===== src/rtl/mc_control_fsm_pkg.sv =====
// Shared encodings for the multi-cycle MIPS control sequencer:
// state codes, PC-source and write-back select codes, and the control strobe bundle.
package mc_control_fsm_pkg;

    localparam logic [2:0] ST_IDLE   = 3'd0;
    localparam logic [2:0] ST_FETCH  = 3'd1;
    localparam logic [2:0] ST_DECODE = 3'd2;
    localparam logic [2:0] ST_EXEC   = 3'd3;
    localparam logic [2:0] ST_MEM    = 3'd4;
    localparam logic [2:0] ST_WB     = 3'd5;
    localparam logic [2:0] ST_HALT   = 3'd6;

    localparam logic [1:0] PCSEL_PLUS4  = 2'd0;
    localparam logic [1:0] PCSEL_BRANCH = 2'd1;
    localparam logic [1:0] PCSEL_JUMP   = 2'd2;

    localparam logic WBSEL_ALU = 1'b0;
    localparam logic WBSEL_MEM = 1'b1;

    typedef struct packed {
        logic       imem_req;
        logic       dmem_req;
        logic       dmem_we;
        logic       ir_we;
        logic       pc_we;
        logic [1:0] pc_sel;
        logic       rf_we;
        logic       wb_sel;
        logic       alu_src_sel;
    } ctrl_t;

    // States in which the sequencer is waiting on a memory handshake.
    function automatic logic is_wait_state(input logic [2:0] st);
        return (st == ST_FETCH) || (st == ST_MEM);
    endfunction

endpackage


===== src/rtl/mc_wait_timer.sv =====
// Memory-handshake wait timer shared by FETCH and MEM; expired_o flags the
// last permitted wait cycle so the FSM can trap a missing ack.
module mc_wait_timer #(
    parameter int MEM_TIMEOUT = 16
) (
    input  logic clk,
    input  logic rst_n,
    input  logic clr_i,
    input  logic en_i,
    output logic expired_o
);

    localparam int TW = (MEM_TIMEOUT > 2) ? $clog2(MEM_TIMEOUT) : 1;
    localparam logic [TW-1:0] LIMIT = TW'(MEM_TIMEOUT - 1);

    logic [TW-1:0] cnt_q;
    logic [TW-1:0] cnt_d;

    // Saturates at the limit so the count can never wrap back under it.
    always_comb begin
        cnt_d = cnt_q;
        if (clr_i) begin
            cnt_d = '0;
        end else if (en_i && (cnt_q != LIMIT)) begin
            cnt_d = cnt_q + TW'(1);
        end
    end

    always_ff @(posedge clk or negedge rst_n) begin
        if (!rst_n) begin
            cnt_q <= '0;
        end else begin
            cnt_q <= cnt_d;
        end
    end

    assign expired_o = (cnt_q == LIMIT);

endmodule


===== src/rtl/mc_control_fsm.sv =====
// Multi-cycle MIPS control sequencer: steps each instruction through
// FETCH/DECODE/EXEC/MEM/WB, drives datapath enables and counts retirements.
module mc_control_fsm
    import mc_control_fsm_pkg::*;
#(
    parameter int MEM_TIMEOUT = 16,
    parameter int CNT_W       = 32
) (
    input  logic             clk,
    input  logic             rst_n,
    input  logic             run,
    input  logic             dec_jump,
    input  logic             dec_branch,
    input  logic             dec_memtoreg,
    input  logic             dec_memwrite,
    input  logic             dec_regwrite,
    input  logic             dec_alusrc,
    input  logic             branch_taken,
    input  logic             imem_ack,
    input  logic             dmem_ack,
    output logic             imem_req,
    output logic             dmem_req,
    output logic             dmem_we,
    output logic             ir_we,
    output logic             pc_we,
    output logic [1:0]       pc_sel,
    output logic             rf_we,
    output logic             wb_sel,
    output logic             alu_src_sel,
    output logic [2:0]       state,
    output logic             busy,
    output logic             bus_err,
    output logic [CNT_W-1:0] instret
);

    // state  | meaning
    // IDLE   | stopped between instructions, waiting for run
    // FETCH  | instruction fetch request outstanding
    // DECODE | decoder flags settle; jumps retire here
    // EXEC   | ALU cycle; branches and nops retire here
    // MEM    | data memory access outstanding; stores retire here
    // WB     | register file write; loads and ALU ops retire here
    // HALT   | bus timeout trapped, held until reset

    logic [2:0]       state_q;
    logic [2:0]       state_d;
    logic             bus_err_q;
    logic             bus_err_d;
    logic [CNT_W-1:0] instret_q;
    logic [CNT_W-1:0] instret_d;

    ctrl_t      ctrl;
    logic [2:0] retire_state;
    logic       timeout;
    logic       wait_ack;
    logic       in_wait;
    logic       tmr_expired;

    assign in_wait  = is_wait_state(state_q);
    assign wait_ack = ((state_q == ST_FETCH) && imem_ack) ||
                      ((state_q == ST_MEM)   && dmem_ack);

    mc_wait_timer #(
        .MEM_TIMEOUT (MEM_TIMEOUT)
    ) u_wait_timer (
        .clk       (clk),
        .rst_n     (rst_n),
        .clr_i     (!in_wait || wait_ack),
        .en_i      (in_wait && !wait_ack),
        .expired_o (tmr_expired)
    );

    // run only matters at an instruction boundary, i.e. on the retire cycle.
    assign retire_state = run ? ST_FETCH : ST_IDLE;

    always_comb begin
        state_d = state_q;
        ctrl    = '0;
        timeout = 1'b0;
        unique case (state_q)
            ST_IDLE: begin
                if (run) begin
                    state_d = ST_FETCH;
                end
            end
            ST_FETCH: begin
                ctrl.imem_req = 1'b1;
                if (imem_ack) begin
                    ctrl.ir_we = 1'b1;
                    state_d    = ST_DECODE;
                end else if (tmr_expired) begin
                    timeout = 1'b1;
                end
            end
            ST_DECODE: begin
                if (dec_jump) begin
                    ctrl.pc_we  = 1'b1;
                    ctrl.pc_sel = PCSEL_JUMP;
                    state_d     = retire_state;
                end else begin
                    state_d = ST_EXEC;
                end
            end
            ST_EXEC: begin
                ctrl.alu_src_sel = dec_alusrc;
                if (dec_branch) begin
                    ctrl.pc_we  = 1'b1;
                    ctrl.pc_sel = branch_taken ? PCSEL_BRANCH : PCSEL_PLUS4;
                    state_d     = retire_state;
                end else if (dec_memtoreg || dec_memwrite) begin
                    state_d = ST_MEM;
                end else if (dec_regwrite) begin
                    state_d = ST_WB;
                end else begin
                    ctrl.pc_we  = 1'b1;
                    ctrl.pc_sel = PCSEL_PLUS4;
                    state_d     = retire_state;
                end
            end
            ST_MEM: begin
                ctrl.dmem_req = 1'b1;
                ctrl.dmem_we  = dec_memwrite;
                if (dmem_ack) begin
                    if (dec_memtoreg) begin
                        state_d = ST_WB;
                    end else begin
                        ctrl.pc_we  = 1'b1;
                        ctrl.pc_sel = PCSEL_PLUS4;
                        state_d     = retire_state;
                    end
                end else if (tmr_expired) begin
                    timeout = 1'b1;
                end
            end
            ST_WB: begin
                ctrl.rf_we  = 1'b1;
                ctrl.wb_sel = dec_memtoreg ? WBSEL_MEM : WBSEL_ALU;
                ctrl.pc_we  = 1'b1;
                ctrl.pc_sel = PCSEL_PLUS4;
                state_d     = retire_state;
            end
            ST_HALT: begin
                state_d = ST_HALT;
            end
            default: begin
                state_d = ST_IDLE;
            end
        endcase
        if (timeout) begin
            state_d = ST_HALT;
        end
    end

    assign bus_err_d = bus_err_q | timeout;
    assign instret_d = ctrl.pc_we ? (instret_q + {{(CNT_W-1){1'b0}}, 1'b1}) : instret_q;

    always_ff @(posedge clk or negedge rst_n) begin
        if (!rst_n) begin
            state_q   <= ST_IDLE;
            bus_err_q <= 1'b0;
            instret_q <= '0;
        end else begin
            state_q   <= state_d;
            bus_err_q <= bus_err_d;
            instret_q <= instret_d;
        end
    end

    assign imem_req    = ctrl.imem_req;
    assign dmem_req    = ctrl.dmem_req;
    assign dmem_we     = ctrl.dmem_we;
    assign ir_we       = ctrl.ir_we;
    assign pc_we       = ctrl.pc_we;
    assign pc_sel      = ctrl.pc_sel;
    assign rf_we       = ctrl.rf_we;
    assign wb_sel      = ctrl.wb_sel;
    assign alu_src_sel = ctrl.alu_src_sel;
    assign state       = state_q;
    assign busy        = (state_q != ST_IDLE) && (state_q != ST_HALT);
    assign bus_err     = bus_err_q;
    assign instret     = instret_q;

endmodule


===== config.mk =====
export PLATFORM = asap7
export DESIGN_NAME = mc_control_fsm
export DESIGN_NICKNAME = d
export VERILOG_FILES = /design/src/rtl/mc_control_fsm_pkg.sv /design/src/rtl/mc_wait_timer.sv /design/src/rtl/mc_control_fsm.sv
export SDC_FILE = /design/constraint.sdc
export NUM_CORES = 1
export LEC_CHECK = 0
export ABC_AREA = 1
export BUFFER_PORTS_ARGS = -buffer_cell BUFx2_ASAP7_75t_R
export CAP_MARGIN = 20
export CELL_PAD_IN_SITES_DETAIL_PLACEMENT = 1
export CELL_PAD_IN_SITES_GLOBAL_PLACEMENT = 2
export CORE_MARGIN = 2
export CORE_UTILIZATION = 40
export CORNER = WC
export DETAILED_ROUTE_END_ITERATION = 8
export GPL_ROUTABILITY_DRIVEN = 0
export PLACE_DENSITY_LB_ADDON = 0.08
export SLEW_MARGIN = 25
export SYNTH_ARGS = -nofsm -noshare
export SYNTH_HDL_FRONTEND = slang
export SYNTH_SLANG_ARGS = --single-unit

===== constraint.sdc =====
# times in ps, capacitances in fF
create_clock -name clk -period 1170 [get_ports clk]
set_clock_uncertainty 20 [all_clocks]
set_input_delay 58.5 -clock clk [delete_from_list [all_inputs] [get_ports clk]]
set_output_delay 58.5 -clock clk [all_outputs]
set_load 1 [all_outputs]

==> run summary, run 1 <==
status - finished, final reports clean
synthesized area per cell - 0.1282 um^2
Worst slew margin - 41.32%
FILL cells - 765
Post-DP Area - 50.17 um^2
cell count after synthesis - 338
total grt overflow - 0
crit path max fanout - 20
asr flop ratio synth - 100.0%
routed length per instance - 1.803 um
HP Class - in -> reg
drt initial violations - 63
CTS tree - built
Rows - 37
unrepaired setup endpoints after global routing - no
Nets - 450
fin. max-slew vios - 0
Yosys top cell by area - DFFASRHQNx1
# setup viols final - 0
ANT cells - 0
Die Span X - 14.41 um
Sink Count - 40
Critical Path Source Type - register
GRT Overall Usage - 5.472%
Fin. Hold Viols - 0
WP data arrival - 543 ps
area growth from synthesis to layout - 18.43%
Hold Path Depth - 3
Ports - 59
CORE AREA - 103.0 um^2
share of cells above drive strength 1 - 28.93%
Fin Hold WS - 6.393 ps
compound-cell area share of the yosys netlist - 8.880%
CTS Buffer Depth - 2
Simple-Gate Fraction of Synth Area - 35.96%
Post-CTS Setup Inserts - 0
CTS H-tree depth - 2
Critical Path End Type - output port
Die Y - 14.41 um
post-route cell area - 51.34 um^2
full die area - 207.6 um^2
FMAX - 1608 MHz
1st-pass router iterations - 3
commonest cells in the netlist - NOR2x1, INVx1, NAND2x1, DFFASRHQNx1, XOR2x2
main combinational cell family by area after synthesis - simple AND/OR/NAND/NOR gates
vias in the first global route - 2796
vias - 2917
TNS Setup - 0 ps
Vias/cell - 5.686
largest net degree at the start of global routing - 22
XOR/XNOR Fraction of Synth Area - 10.02%
post-CTS resize count - 0
Leak - 540.5 nW
Max rail drop VDD - 1.235 mV
PwrDens - 2396 nW/um^2
DRC violations left - 0
Yosys cell types - 32
Root Driver - BUFx2
Antenna Violating Nets Remaining - 0
Yosys top cell area share - 34.98%
fin crit share - 53.15%
total CTS buffers - 5
Worst-path clk slew - 57 ps
#FFs+latches synth - 40
Cell Area, Synth - 43.35 um^2
CP Class - reg -> out
top cells by area, synth - DFFASRHQNx1, NOR2x1, NAND2x1
final wirelength - 925 um
register area share after synthesis - 34.98%
path depth of the worst reg2reg path - 7
Yosys warnings - 1
CP required - 1092 ps
most instantiated library cell after synthesis - NOR2x1
Final HPWL DP - 779.3 um
first-pass GRT wire length - 1.480 mm
Port Buffers - 58
Initial Util - 42.07%
post-synthesis adder-cell area fraction - 0%
Max Cap Violations - 0
worst-skew pair later-pin latency - 84 ps
Most used DFF post-synth - DFFASRHQNx1
minimum clock period - 621.8 ps
Worst Tran Pin Value - 187.8 ps
## critical path, cell delays in order (launching register included)
cell and delay, ps:
DFFASRHQNx1 176, INVx11 29, NOR3x1 43, OAI21x1 50
NAND3x2 92, BUFx2 62
## power breakdown
group | internal, mW | switching [mW]
combinational | 0.0265 | 0.0330
clock | 0.0113 | 0.0106
sequential | 0.0314 | 0.00966
## per-layer routing
layer | vias up | wire (um) | global-route usage, %
M1 | 1159 | - | -
M2 | 1609 | 388 | 12.24
M3 | 107 | 433 | 10.42
M4 | 42 | 68 | 2.420
M5 | 0 | 34 | 1.669
M6 | 0 | 0 | 0
M7 | - | 0 | 0
## cells in the final DEF (no fill, tap or decap), drive strengths merged
cell type  synthesis  routed
NAND2             61      61
NOR3               6       6
AND3              11      11
XOR2              27      27
OR2                1       1
NAND3              3       3
OAI21             11      11
BUF                8      70
AOI21              3       3
OA211              2       2
OA21               5       5
AOI221             1       1
AO21              14      14
OR3                1       1
NOR2              73      73
TIEHI              1      40
AND2               7       7
INV               63      63
DFFASRHQN         40      40
## layout make-up
class / count / area, um^2 / share of cell area, %
inverter: 63 / 3.018 / 5.879
clock buffer: 8 / 0.9477 / 1.846
sequential: 40 / 15.16 / 29.54
tap: 74 / 2.158 / 4.203
tie: 40 / 1.750 / 3.408
multi-input combinational: 226 / 23.78 / 46.32
timing repair buffer: 62 / 4.520 / 8.804
## final timing paths
kind / startpoint / endpoint / slack, ps
max: state[2] / pc_we / 548
min: imem_ack / u_wait_timer.cnt_q[3] / 6
max reg2reg: state[2] / instret[14] / 573
min reg2reg: bus_err / bus_err / 62
max in group asynchronous: rst_n / instret[11] / 1070
min in group asynchronous: rst_n / instret[20] / 12
## logic make-up (layout without fill, tap and decap cells)
| kind of cell | after synthesis | in the layout |
|---|---|---|
| XOR/XNOR | 27 | 27 |
| buffers and inverters | 71 | 133 |
| AND/OR/NAND/NOR | 163 | 163 |
| AO/OA/AOI/OAI | 36 | 36 |
| flip-flops | 40 | 40 |
| other | 1 | 40 |
## per-stage QoR
| stage | worst slack, ps | std cells | total power [mW] | util (%) |
|---|---|---|---|---|
| floorplan | 723.8 | 377 | 0.09641 | - |
| global placement | 591.4 | 502 | 0.1024 | 48.69 |
| detailed placement | 576.3 | 502 | 0.1029 | 48.69 |
| CTS | 537.6 | 513 | 0.1251 | 49.82 |
| global route | 513.7 | 513 | 0.1300 | 49.82 |
| finish | 548.2 | 513 | 0.1230 | 49.82 |
## what timing repair did
item,4_1_cts,5_1_grt
endpoints found under the setup margin,0,0
endpoints found under the hold margin,20,0
hold buffers,3,0
## sequential cells by signal (all words and copies together), names as in the netlist
register and cells:
bus_err 1, instret 32, state 3, u_wait_timer.cnt_q 4
No activity file was read; power rests on OpenSTA's default activity.
==> inputs of run 2 (changes only) <==
--- a/config.mk
+++ b/config.mk
@@ -5,13 +5,13 @@
 export SDC_FILE = /design/constraint.sdc
 export NUM_CORES = 1
 export LEC_CHECK = 0
-export ABC_AREA = 1
+export ABC_AREA = 0
 export BUFFER_PORTS_ARGS = -buffer_cell BUFx2_ASAP7_75t_R
 export CAP_MARGIN = 20
 export CELL_PAD_IN_SITES_DETAIL_PLACEMENT = 1
 export CELL_PAD_IN_SITES_GLOBAL_PLACEMENT = 2
 export CORE_MARGIN = 2
-export CORE_UTILIZATION = 40
+export CORE_UTILIZATION = 36
 export CORNER = WC
 export DETAILED_ROUTE_END_ITERATION = 8
 export GPL_ROUTABILITY_DRIVEN = 0
==> constraint.sdc (replaced) <==
# times in ps, capacitances in fF
create_clock -name clk -period 580 [get_ports clk]
set_clock_uncertainty 20 [all_clocks]
set_input_delay 29 -clock clk [delete_from_list [all_inputs] [get_ports clk]]
set_output_delay 29 -clock clk [all_outputs]
set_load 1 [all_outputs]
==> run 2 against run 1 <==
First-iteration DRC count is 9.5% lower. Non-clock buffer count is 2 higher. Setup slack got worse by 500 ps. Count of clock-buffer cells in the layout shrank 1. Register-to-register slack worse by 520 ps. Combinational power rose by 64%.
==> run summary, run 2 <==
most frequent cells in the layout - BUFx2, DFFASRHQNx1, TIEHIx1, INVx1, OR3x1 (was NOR2x1, BUFx2, INVx1, NAND2x1)
Root Driver - BUFx2 (unchanged)
Most used DFF post-synth - DFFASRHQNx1 (unchanged)
CORE AREA - 90.83 um^2 (was 103.0 um^2)
vias in the first global route - 2293 (was 2796)
Fin Hold WS - 1.801 ps (was 6.393 ps)
Yosys top cell by area - DFFASRHQNx1 (unchanged)
commonest cells in the netlist - DFFASRHQNx1, INVx1, OR3x1, XNOR2x2 (was NOR2x1, INVx1, NAND2x1, DFFASRHQNx1, XOR2x2)
largest net degree at the start of global routing - 28 (was 22)
synthesized area per cell - 0.1480 um^2 (was 0.1282 um^2)
register area share after synthesis - 44.94% (was 34.98%)
Critical Path End Type - register (was output port)
CTS Hold Bufs - 3 (unchanged)
CP Class - reg -> reg (was reg -> out)
total CTS buffers - 5 (unchanged)
final non-filler cell total - 398 (was 513)
Critical Path Source Type - register (unchanged)
top cells by area, synth - DFFASRHQNx1, XNOR2x2, XNOR2x1 (was DFFASRHQNx1, NOR2x1, NAND2x1)
FILL cells - 651 (was 765)
full die area - 187.1 um^2 (was 207.6 um^2)
Yosys top cell area share - 44.94% (was 34.98%)
max reg flops - 32 (unchanged)
Yosys warnings - 1 (unchanged)
fin crit share - 91.54%
CP required - 615 ps (was 1092 ps)
Worst slew margin - 43.71% (was 41.32%)
share of cells above drive strength 1 - 39.63% (was 28.93%)
Cell Area, Synth - 33.74 um^2 (was 43.35 um^2)
unrepaired setup endpoints after global routing - no (unchanged)
drt initial violations - 57 (was 63)
cell count after synthesis - 228 (was 338)
area growth from synthesis to layout - 23.21% (was 18.43%)
storage element area - 15.16 um^2 (unchanged)
PwrDens - 5430 nW/um^2 (was 2396 nW/um^2)
GRT Overall Usage - 4.860% (was 5.472%)
Die Y - 13.68 um (was 14.41 um)
post-CTS resize count - 0 (unchanged)
Worst Tran Pin Value - 180.1 ps (was 187.8 ps)
HP Class - in -> async (was in -> reg)
final wirelength - 746 um (was 925 um)
fin. max-slew vios - 0 (unchanged)
Vias/cell - 5.812 (was 5.686)
FMAX - 1883 MHz
Max Cap Violations - 0 (unchanged)
# setup viols final - 0 (unchanged)
status - finished, final reports clean (unchanged)
ANT cells - 0 (unchanged)
CTS H-tree depth - 2 (unchanged)
Fin. Hold Viols - 0 (unchanged)
Yosys cell types - 31 (was 32)
asr flop ratio synth - 100.0% (unchanged)
crit path max fanout - 14 (was 20)
Ports - 59 (unchanged)
Antenna Violating Nets Remaining - 0 (unchanged)
Initial Util - 37.14% (was 42.07%)
Rows - 35 (was 37)
Max rail drop VDD - 1.256 mV (was 1.235 mV)
DRC violations left - 0 (unchanged)
Port Buffers - 58 (unchanged)
minimum clock period - 531.0 ps
CTS Buffer Depth - 2 (unchanged)
routed length per instance - 1.874 um (was 1.803 um)
vias - 2313 (was 2917)
worst-skew pair later-pin latency - 81 ps (was 84 ps)
Nets - 339 (was 450)
TNS Setup - 0 ps (unchanged)
WP data arrival - 566 ps (was 543 ps)
most instantiated library cell after synthesis - DFFASRHQNx1 (was NOR2x1)
Sink Count - 40 (unchanged)
Leak - 368.1 nW (was 540.5 nW)
Post-CTS Setup Inserts - 0 (unchanged)
multi-input logic area - 15.21 um^2 (was 23.78 um^2)
Die Span X - 13.68 um (was 14.41 um)
Final HPWL DP - 589.6 um (was 779.3 um)
1st-pass router iterations - 4 (was 3)
#FFs+latches synth - 40 (unchanged)
total grt overflow - 0 (unchanged)
commonest non-fill, non-tap cell in the layout - BUFx2 (was NOR2x1)
DP Cell Count - 387 (was 502)
Worst-path clk slew - 59 ps (was 57 ps)
CTS tree - built (unchanged)
first-pass GRT wire length - 1.201 mm (was 1.480 mm)
Final Util - 45.76% (was 49.82%)
-- run 2: cell families (layout without fill, tap and decap cells) --
kind of cell / Yosys count / in the layout / synth area share [%]
compound gates: 23 / 23 / 7.649
xor+xnor: 29 / 29 / 14.30
buf+inv: 54 / 115 / 9.853
flops: 40 / 40 / 44.94
other cells: 1 / 40 / 0.1296
simple gates: 81 / 81 / 23.12
-- run 2: metrics by stage --
| stage | total power [mW] | worst slack (ps) | area, um^2 |
|---|---|---|---|
| after floorplan | 0.1699 | 107.9 | 35.44 |
| after global placement | 0.1945 | 61.51 | 40.65 |
| after detailed placement | 0.1950 | 56.19 | 40.65 |
| after CTS | 0.2298 | 47.81 | 41.57 |
| after global routing | 0.2380 | 34.07 | 41.57 |
| final | 0.2257 | 49.04 | 41.57 |
-- run 2: area by class of cell --
type / count / share of cell area [%]
tie cells: 40 / 4.209
flip-flops and latches: 40 / 36.48
repair buffers: 64 / 11.26
clock inverters: 1 / 0.2105
inverters: 43 / 4.875
clock buffers: 7 / 1.473
multi-input cells: 133 / 36.58
well taps: 70 / 4.911
-- run 2: per-layer routing --
layer | part of all wire (%) | up-vias | track usage (%) | wire (um)
M7 | 0 | - | 0 | 0
M6 | 0 | 0 | 0 | 0
M5 | 3.2 | 0 | 1.602 | 24
M4 | 13 | 25 | 3.296 | 97
M3 | 45 | 124 | 9.032 | 333
M2 | 39 | 1271 | 10.01 | 290
M1 | - | 893 | - | -
-- run 2: power breakdown --
part	leakage (nW)	internal, mW	switching [mW]
combinational	262	0.0540	0.0442
clock	10.4	0.0135	0.0210
sequential	95.5	0.0733	0.0195
total	368	0.141	0.0846
-- run 2: critical path: stages, from the launching register on --
cell         delay, ps
DFFASRHQNx1        160
INVx8               28
AND4x1              58
AOI21x1             25
AO211x2             56
BUFx3               52
OR5x1               81
XNOR2x1             21
-- run 2: worst paths after layout --
path	from	to	slack [ps]	cells past startpoint
min reg2reg	instret[31]	instret[31]	79	2
max in group asynchronous	rst_n	instret[30]	459	4
min	rst_n	instret[2]	2	4
max reg2reg	state[1]	instret[26]	49	7
min in group clk	dec_regwrite	state[0]	8	4
max	state[1]	instret[26]	49	7
